## src/rtl/hist_bin_accumulator.sv

```systemverilog
// Histogram read-modify-write front end: bins pixels, increments bin counts in an
// external single-clock dual-port RAM, and sweeps the RAM to zero after reset or on request.
module hist_bin_accumulator #(
    parameter int unsigned PIX_W  = 10,
    parameter int unsigned ADDR_W = 10,
    parameter int unsigned DATA_W = 32
) (
    input  logic              Clock,
    input  logic              Reset,
    input  logic              pix_valid,
    input  logic [PIX_W-1:0]  pix_data,
    output logic              pix_ready,
    input  logic              clear_req,
    output logic              clear_busy,
    output logic              clear_done,
    output logic              pipe_idle,
    output logic              sat_flag,
    output logic [ADDR_W-1:0] RdAddress,
    output logic              RdClockEn,
    input  logic [DATA_W-1:0] Q,
    output logic [ADDR_W-1:0] WrAddress,
    output logic [DATA_W-1:0] Data,
    output logic              WE,
    output logic              WrClockEn
);

    localparam logic [ADDR_W-1:0] LAST_ADDR = '1;
    localparam logic [DATA_W-1:0] DATA_MAX  = '1;

    typedef enum logic [1:0] {
        CLEAR = 2'd0,
        ACCUM = 2'd1,
        DRAIN = 2'd2
    } state_e;

    state_e              state_q,      state_d;
    logic [ADDR_W-1:0]   clr_addr_q,   clr_addr_d;
    logic                pix_ready_q,  pix_ready_d;
    logic                clear_busy_q, clear_busy_d;
    logic                clear_done_q, clear_done_d;
    logic                pipe_idle_q,  pipe_idle_d;
    logic                sat_q,        sat_d;
    logic                en_q,         en_d;
    // S1: bin being read from the RAM
    logic                s1_v_q,       s1_v_d;
    logic [ADDR_W-1:0]   s1_bin_q,     s1_bin_d;
    // S2: read data returning, increment computed
    logic                s2_v_q,       s2_v_d;
    logic [ADDR_W-1:0]   s2_bin_q,     s2_bin_d;
    // S3: write port registers (shared with the clear sweep)
    logic                s3_v_q,       s3_v_d;
    logic                we_q,         we_d;
    logic [ADDR_W-1:0]   wr_addr_q,    wr_addr_d;
    logic [DATA_W-1:0]   wr_data_q,    wr_data_d;
    // Write committed on the previous edge; covers the read-old-data collision
    logic                wc_v_q,       wc_v_d;
    logic [ADDR_W-1:0]   wc_bin_q,     wc_bin_d;
    logic [DATA_W-1:0]   wc_data_q,    wc_data_d;

    logic                accept;
    logic [DATA_W-1:0]   base;
    logic                at_max;
    logic [DATA_W-1:0]   incr;

    // Next-state, pipeline advance, forwarding and registered-output computation
    always_comb begin
        state_d      = state_q;
        clr_addr_d   = clr_addr_q;
        clear_done_d = 1'b0;
        en_d         = 1'b1;

        accept   = pix_valid & pix_ready_q;
        s1_v_d   = accept;
        s1_bin_d = accept ? pix_data[PIX_W-1 -: ADDR_W] : s1_bin_q;
        s2_v_d   = s1_v_q;
        s2_bin_d = s1_bin_q;

        // Newest in-flight value of the bin wins over RAM data
        if (s3_v_q && (wr_addr_q == s2_bin_q)) begin
            base = wr_data_q;
        end else if (wc_v_q && (wc_bin_q == s2_bin_q)) begin
            base = wc_data_q;
        end else begin
            base = Q;
        end
        at_max = (base == DATA_MAX);
        incr   = at_max ? base : base + DATA_W'(1);

        s3_v_d    = s2_v_q;
        we_d      = s2_v_q;
        wr_addr_d = s2_bin_q;
        wr_data_d = incr;
        wc_v_d    = s3_v_q;
        wc_bin_d  = wr_addr_q;
        wc_data_d = wr_data_q;
        sat_d     = sat_q | (s2_v_q & at_max);

        case (state_q)
            CLEAR: begin
                we_d       = 1'b1;
                wr_addr_d  = clr_addr_q;
                wr_data_d  = '0;
                clr_addr_d = clr_addr_q + ADDR_W'(1);
                if (clr_addr_q == LAST_ADDR) begin
                    clear_done_d = 1'b1;
                    state_d      = ACCUM;
                end
            end
            ACCUM: begin
                if (clear_req) begin
                    state_d = DRAIN;
                end
            end
            DRAIN: begin
                if (pipe_idle_q) begin
                    state_d = CLEAR;
                end
            end
            default: begin
                state_d = CLEAR;
            end
        endcase

        if (state_d == CLEAR) begin
            sat_d = 1'b0;
        end

        clear_busy_d = (state_q == CLEAR);
        pix_ready_d  = (state_q == ACCUM) && (state_d == ACCUM);
        pipe_idle_d  = ~(s1_v_d | s2_v_d | s3_v_d);
    end

    // State and pipeline registers
    always_ff @(posedge Clock or posedge Reset) begin
        if (Reset) begin
            state_q      <= CLEAR;
            clr_addr_q   <= '0;
            pix_ready_q  <= 1'b0;
            clear_busy_q <= 1'b0;
            clear_done_q <= 1'b0;
            pipe_idle_q  <= 1'b0;
            sat_q        <= 1'b0;
            en_q         <= 1'b0;
            s1_v_q       <= 1'b0;
            s1_bin_q     <= '0;
            s2_v_q       <= 1'b0;
            s2_bin_q     <= '0;
            s3_v_q       <= 1'b0;
            we_q         <= 1'b0;
            wr_addr_q    <= '0;
            wr_data_q    <= '0;
            wc_v_q       <= 1'b0;
            wc_bin_q     <= '0;
            wc_data_q    <= '0;
        end else begin
            state_q      <= state_d;
            clr_addr_q   <= clr_addr_d;
            pix_ready_q  <= pix_ready_d;
            clear_busy_q <= clear_busy_d;
            clear_done_q <= clear_done_d;
            pipe_idle_q  <= pipe_idle_d;
            sat_q        <= sat_d;
            en_q         <= en_d;
            s1_v_q       <= s1_v_d;
            s1_bin_q     <= s1_bin_d;
            s2_v_q       <= s2_v_d;
            s2_bin_q     <= s2_bin_d;
            s3_v_q       <= s3_v_d;
            we_q         <= we_d;
            wr_addr_q    <= wr_addr_d;
            wr_data_q    <= wr_data_d;
            wc_v_q       <= wc_v_d;
            wc_bin_q     <= wc_bin_d;
            wc_data_q    <= wc_data_d;
        end
    end

    assign pix_ready  = pix_ready_q;
    assign clear_busy = clear_busy_q;
    assign clear_done = clear_done_q;
    assign pipe_idle  = pipe_idle_q;
    assign sat_flag   = sat_q;
    assign RdAddress  = s1_bin_q;
    assign RdClockEn  = en_q;
    assign WrAddress  = wr_addr_q;
    assign Data       = wr_data_q;
    assign WE         = we_q;
    assign WrClockEn  = en_q;

endmodule

```

## config.mk

```make
export PLATFORM = asap7
export DESIGN_NAME = hist_bin_accumulator
export DESIGN_NICKNAME = d
export VERILOG_FILES = /design/src/rtl/hist_bin_accumulator.sv
export SDC_FILE = /design/constraint.sdc
export NUM_CORES = 1
export LEC_CHECK = 0
export BUFFER_PORTS_ARGS = -buffer_cell BUFx2_ASAP7_75t_R
export CAP_MARGIN = 10
export CORE_ASPECT_RATIO = 2
export CORE_UTILIZATION = 30
export CORNER = TC
export DETAILED_ROUTE_END_ITERATION = 6
export PLACE_DENSITY = 0.5
export SYNTH_ARGS = -nofsm -noshare
export SYNTH_HDL_FRONTEND = slang
export SYNTH_SLANG_ARGS = --single-unit
```

## constraint.sdc

```tcl
# times in ps, capacitances in fF
create_clock -name Clock -period 580 [get_ports Clock]
set_input_delay 87 -clock Clock [delete_from_list [all_inputs] [get_ports Clock]]
set_output_delay 87 -clock Clock [all_outputs]
set_load 2 [all_outputs]
```

==> out/results.txt, run 1 <==
unrepaired setup endpoints after global routing - false
M4 wire length - 180 µm
DR iter-0 viols - 92
WL M2 - 899 µm
Starting Density - 30.3%
DRC viols - 0
WP data required - 635 ps
Period Utilization, post-route - 96.1%
CP max stage delay - 72 ps
Die Area - 397 µm²
FF+latch count, synth - 127
status - completed
Antenna Nets Post-Route - 0
CP endpoint kind - flop
first-pass GRT wire length - 3380 µm
Post-Route WL - 2180 µm
routed len/inst - 2.13 µm
Chip Height - 27.2 µm
total power - 552 µW
kind of critical path - reg2reg
M3 WL - 1060 µm
Top Family by Delay on Critical Path - simple AND/OR/NAND/NOR gates
HP Class - in2reg
Post-synth top flop - DFFASRHQNx1
GR Overflow Total - 0
Fin Setup TNS - 0 ps
vias in the first global route - 6008
Post-CTS Setup Inserts - 0
Slew Limit Fails - 0
DRT Pass-1 Iters - 2
DR vias - 6387
drt via density - 6.24
Worst Tran Pin Value - 210 ps
Crit. Startpoint - s2_bin_q[5]
hpwl dp - 1560 µm
clk sink count - 127
VDD IR max - 2.19 mV
Root Driver - BUFx8
GRT Util Overall - 6.91%
fraction of layout cells with a size suffix above 1 - 36.1%
yosys warns - 1
crit path max-delay cell type - DFFASRHQNx1
worst-skew pair later-pin latency - 81 ps
diode count - 0
Seq/Total Area, Yosys - 50.5%
number of failing setup endpoints in the final timing report - 0
Pleak - 88.4 nW
Min-Delay Startpoint - pix_data[8]
Slew headroom - 34.3%
CP Max Fanout - 21
# nets final - 870
CTS tree - built
Netlist cell types - 33
Peak Freq - 1790 MHz
Area growth syn-to-layout - 26.0%
top routing layer used - M5
crit-path most repeated cell - OR3x1
MaxCap Viol Count - 0
fin crit period - 558 ps
post-cts hold buffer count - 0
clk buf depth - 2
post-CTS sizing - 0
Port Buffer Count - 105
GP Congestion - 0.565
Worst-path clk slew - 13 ps
WP buf/inv - 2
Avg Inst Size Synth - 0.160 µm²
RR Startpoint - s2_bin_q[5]
Num CTS Buffers - 17
Pwr per Cell Area - 4600 nW/µm²
Post-Synthesis Cells - 596
H-tree Lvls - 4
Fillers - 1557
Die W - 14.6 µm
clk_skew - 8.18 ps
placed cell areas - 112 µm²
Mapped Area - 95.3 µm²
Final Cell Area - 120 µm²
Post-synth ARST share - 100%
Top Ports - 106
Core ar. - 315 µm²
pin count of the biggest net entering global routing - 65
Hold Vio Cnt, Final - 0
crit start category - flop
crit-path cells - XOR2x2 -> OR3x1 -> OR5x1 -> BUFx6f -> OA21x2 -> AO22x1 -> OR4x1 -> OR3x1 -> BUFx3 -> OR3x1 -> OA21x2 -> NOR2x2
Critical Path AT - 612 ps
Cell Rows - 93
sequential cells by signal, indices dropped and copies added, names as in the netlist, 2 cells and up:
name / count
s2_bin_q: 10
clr_addr_q: 10
state_q: 2
RdAddress: 10
wc_bin_q: 10
WrAddress: 10
Data: 32
wc_data_q: 32
metal layers:
layer / track usage [%] / up-vias
M5: 1.72 / 0
M6: 0 / 0
M3: 13.3 / 295
M2: 16.0 / 3679
M1: - / 2367
M4: 3.02 / 46
M7: 0 / -
area by class of cell:
class	count	area (µm²)	share of cell area, %
clock buffers	19	5.72	4.76
clock inverters	13	2.49	2.08
inverters	76	3.37	2.80
multi-input cells	351	39.8	33.2
flip-flops and latches	127	48.1	40.1
well taps	186	5.42	4.52
tie cells	128	5.60	4.66
repair buffers	123	9.52	7.93
power breakdown:
part	total, mW	internal (mW)	switching (mW)	leakage [nW]
combinational	0.0355	0.0134	0.0221	58.7
clock	0.367	0.224	0.143	10.9
sequential	0.150	0.150	0.0000283	18.8
total	0.552	0.387	0.165	88.4
worst paths after layout:
| kind | endpoint | slack [ps] | cells after the start |
|---|---|---|---|
| worst min register to register | wc_v_q | 46 | 1 |
| worst min-delay path | RdAddress[8] | 29 | 2 |
| max in group asynchronous | s2_bin_q[2] | 408 | 3 |
| worst max register to register | Data[14] | 22 | 12 |
| worst max-delay path | Data[14] | 22 | 12 |
| min in group asynchronous | wc_data_q[26] | 29 | 2 |
cell families after synthesis:
family	after synthesis	share of synthesized area (%)
DFF	127	50.5
xor gates and xnor gates	46	7.77
and+or+nand+nor	134	13.6
other	1	0.0459
AOI/OAI and AO/OA	171	20.4
buffers and inverters	117	7.68
cells in the final DEF (no fill, tap or decap), types with 3 or more instances in the layout:
cell type     Yosys  layout
XNOR2x2           8       8
BUFx16f           0      16
OR3x1            31      31
AOI21x1          12      12
CKINVDCx5p33      0       3
BUFx3            10      13
OAI21x1          38      38
TIEHIx1           1     128
AO22x2            6       6
AND3x1           12      12
INVx6             0       5
XOR2x2           36      36
NAND2x1           9       9
NOR2x1            7       7
OA21x2           69      69
BUFx2            24     105
BUFx6f            4       5
DFFASRHQNx1     127     127
AO22x1           26      26
OR5x1             4       4
AND2x2            7       7
OR2x2            14      14
OR4x1            44      44
INVx1            76      75
AO21x1           14      14
per-stage QoR:
| step | instances | setup WS, ps | hold WS [ps] | util (%) |
|---|---|---|---|---|
| 2_1_floorplan | 723 | 81.5 | 50.0 | - |
| 3_3_place_gp | 991 | 31.6 | 51.7 | 35.6 |
| 3_5_place_dp | 991 | 25.4 | 52.0 | 35.6 |
| 4_1_cts | 1023 | 16.9 | 24.7 | 38.2 |
| 5_1_grt | 1023 | 5.09 | 24.8 | 38.2 |
| 6_report | 1023 | 22.5 | 28.9 | 38.2 |
cell usage after synthesis (all sizes together) (4+ instances only):
master,instances,area share (%)
INV,76,3.5
XOR2,36,6.1
AO21,14,1.3
AO22,32,4.5
OR3,31,2.8
AOI21,12,1.5
NAND2,9,0.83
NOR2,8,0.80
OAI21,38,4.6
OA21,69,7.4
BUF,41,4.2
AND2,7,0.64
OR5,4,0.49
OR2,14,1.3
AND3,12,1.1
DFFASRHQN,127,51
XNOR2,10,1.7
OR4,46,5.0
No activity file was read; power rests on OpenSTA's default activity.
==> run 2, diff against run 1 <==
Settings changed: PLACE_DENSITY 0.5 to default, PLACE_DENSITY_LB_ADDON from default to 0.08.
==> run 2 against run 1 <==
Critical path depth unchanged. Flip-flop and latch count unchanged. Register-to-register slack worse by 4 ps. Cell area fell by 0.50%. Wire length rose by 3.4%. Die area unchanged. Clock skew fell by 0.25 ps. Sequential power barely moved. Via count rose by 1.2%. Total power is 2.2% lower. Core utilization fell by 0.19 points.
==> out/results.txt, run 2 (same netlist as run 1, synthesis figures left out) <==
status - completed
DRC viols - 0 (unchanged)
diode count - 0 (unchanged)
Fin Setup TNS - 0 ps (unchanged)
RR Startpoint - s2_bin_q[5]
GR Overflow Total - 0 (unchanged)
unrepaired setup endpoints after global routing - false
top routing layer used - M5
Peak Freq - 1780 MHz (-0.69%)
worst-skew pair later-pin latency - 81 ps (about the same)
Worst-path clk slew - 14 ps (about the same)
Cell Rows - 93 (unchanged)
Final Cell Area - 119 µm² (-0.50%)
WL M2 - 951 µm (+5.8%)
WHS Path Cells - 2 (unchanged)
Min-Delay Startpoint - pix_data[2]
pin count of the biggest net entering global routing - 128 (+97%)
worst hold slack - 29.6 ps (+0.695 ps)
first-pass GRT wire length - 3450 µm (+2.3%)
Starting Density - 30.3% (unchanged)
placed insts - 992 (+0.10%)
Die Area - 397 µm² (unchanged)
H-tree Lvls - 4 (unchanged)
CP Max Fanout - 18 (-14%)
fin crit period - 561 ps (+3.86 ps)
most common cell after layout, fill and taps aside - TIEHIx1
Reg2Reg Depth - 12 (unchanged)
Critical Path AT - 615 ps (+3 ps)
fin cells - 1027 (+0.39%)
post-CTS sizing - 0 (unchanged)
M4 wire length - 154 µm (-14%)
hpwl dp - 1600 µm (+2.6%)
Slew headroom - 8.03% (-26 points)
HP Class - in2reg
Critical R2R Capture - Data[14]
clk sink count - 127 (unchanged)
MaxCap Viol Count - 0 (unchanged)
kind of critical path - reg2reg
DR iter-0 viols - 126 (+37%)
Core ar. - 315 µm² (unchanged)
Antenna Nets Post-Route - 0 (unchanged)
DR vias - 6463 (+1.2%)
GP Congestion - 0.537 (-5.0%)
# nets final - 874 (+0.46%)
Root Driver - BUFx8
Post-Route WL - 2260 µm (+3.4%)
M3 WL - 1090 µm (+3.1%)
Num CTS Buffers - 17 (unchanged)
CP endpoint kind - flop
worst reg-to-reg setup slack - 19 ps (-4 ps)
crit start category - flop
routed len/inst - 2.20 µm (+3.0%)
Area growth syn-to-layout - 25.3%
Worst Tran Pin Value - 294 ps (+84.0 ps)
GRT Util Overall - 7.12% (+0.21 points)
Fillers - 1601 (+2.8%)
VDD IR max - 2.03 mV (-7.6%)
total power - 540 µW (-2.2%)
number of failing setup endpoints in the final timing report - 0 (unchanged)
Period Utilization, post-route - 96.8% (+0.67 points)
Chip Height - 27.2 µm (unchanged)
CTS tree - built
DRT Pass-1 Iters - 3 (+1)
Pwr per Cell Area - 4520 nW/µm² (-1.7%)
vias in the first global route - 6110 (+1.7%)
Slew Limit Fails - 0 (unchanged)
placed cell areas - 112 µm² (+0.24%)
fraction of layout cells with a size suffix above 1 - 36.4% (+0.30 points)
Top Ports - 106 (unchanged)
most frequent cells in the layout - TIEHIx1, DFFASRHQNx1, BUFx2, INVx1, OA21x2
clk_skew - 7.93 ps (-0.245 ps)
Hold Vio Cnt, Final - 0 (unchanged)
WP data required - 634 ps (about the same)
Pleak - 89.2 nW (+0.97%)
Port Buffer Count - 105 (unchanged)
hold path endpoint - RdAddress[2]
drt via density - 6.29 (+0.80%)
Die W - 14.6 µm (unchanged)
post-cts hold buffer count - 0 (unchanged)
clk buf depth - 2 (unchanged)
## run 2: cell count changes in the layout (fill, tap and decap cells not counted)
cell / before / now
BUFx10: 2 / 3
BUFx2: 105 / 106
BUFx3: 13 / 16
BUFx6f: 5 / 4
CKINVDCx5p33: 3 / 1
CKINVDCx6p67: 2 / 0
INVx4: 1 / 4
INVx5: 1 / 3
INVx6: 5 / 4
## run 2: power by group
group / total, mW / leakage [nW] / switching, mW / internal [mW]
clock network: 0.355 / 10.4 / 0.138 / 0.216
registers: 0.150 / 18.8 / 0.0000276 / 0.150
logic: 0.0358 / 60.1 / 0.0222 / 0.0135
## run 2: metal layers
| layer | vias to the layer above | global-route usage [%] |
|---|---|---|
| M1 | 2376 | - |
| M2 | 3759 | 16.5 |
| M3 | 265 | 13.7 |
| M4 | 63 | 2.80 |
| M5 | 0 | 2.04 |
| M6 | 0 | 0 |
| M7 | - | 0 |
## run 2: final cells by class
cell class / count / area (µm²) / share of cell area (%)
Sequential cell: 127 / 48.1 / 40.3
Clock inverter: 13 / 1.50 / 1.26
Timing Repair Buffer: 127 / 10.0 / 8.41
Multi-Input combinational cell: 351 / 39.8 / 33.3
Inverter: 76 / 3.37 / 2.82
Tap cell: 186 / 5.42 / 4.54
Clock buffer: 19 / 5.58 / 4.67
Tie cell: 128 / 5.60 / 4.69
## run 2: worst max path at each step
stage               endpoint  slack, ps        start
finish              Data[14]         19  s2_bin_q[5]
global route        Data[10]        0.5  s2_bin_q[5]
CTS                 Data[10]         11  s2_bin_q[7]
detailed placement  Data[14]         17  s2_bin_q[5]
global placement    Data[14]         24  s2_bin_q[5]
floorplan           Data[23]         82  s2_bin_q[5]
## run 2: critical path, cell delays in order (launching register included)
cell	delay, ps
DFFASRHQNx1	70
XOR2x2	33
OR3x1	29
OR5x1	57
BUFx6f	36
BUFx6f	33
OA21x2	27
AO22x1	37
OR5x1	46
OR4x2	58
OR3x1	58
OA21x2	34
NOR2x2	9
## run 2: per-stage QoR
step	utilization, %	setup slack, ps
after floorplan	-	81.5
after global placement	35.6	24.1
after detailed placement	35.6	16.7
after CTS	37.9	10.9
after global routing	38.0	0.498
final	38.0	18.6
## run 2: what timing repair did
action | 4_1_cts | 5_1_grt
endpoints found under the hold margin | 0 | 0
setup buffers | 0 | 3
endpoints found under the setup margin | 0 | 4
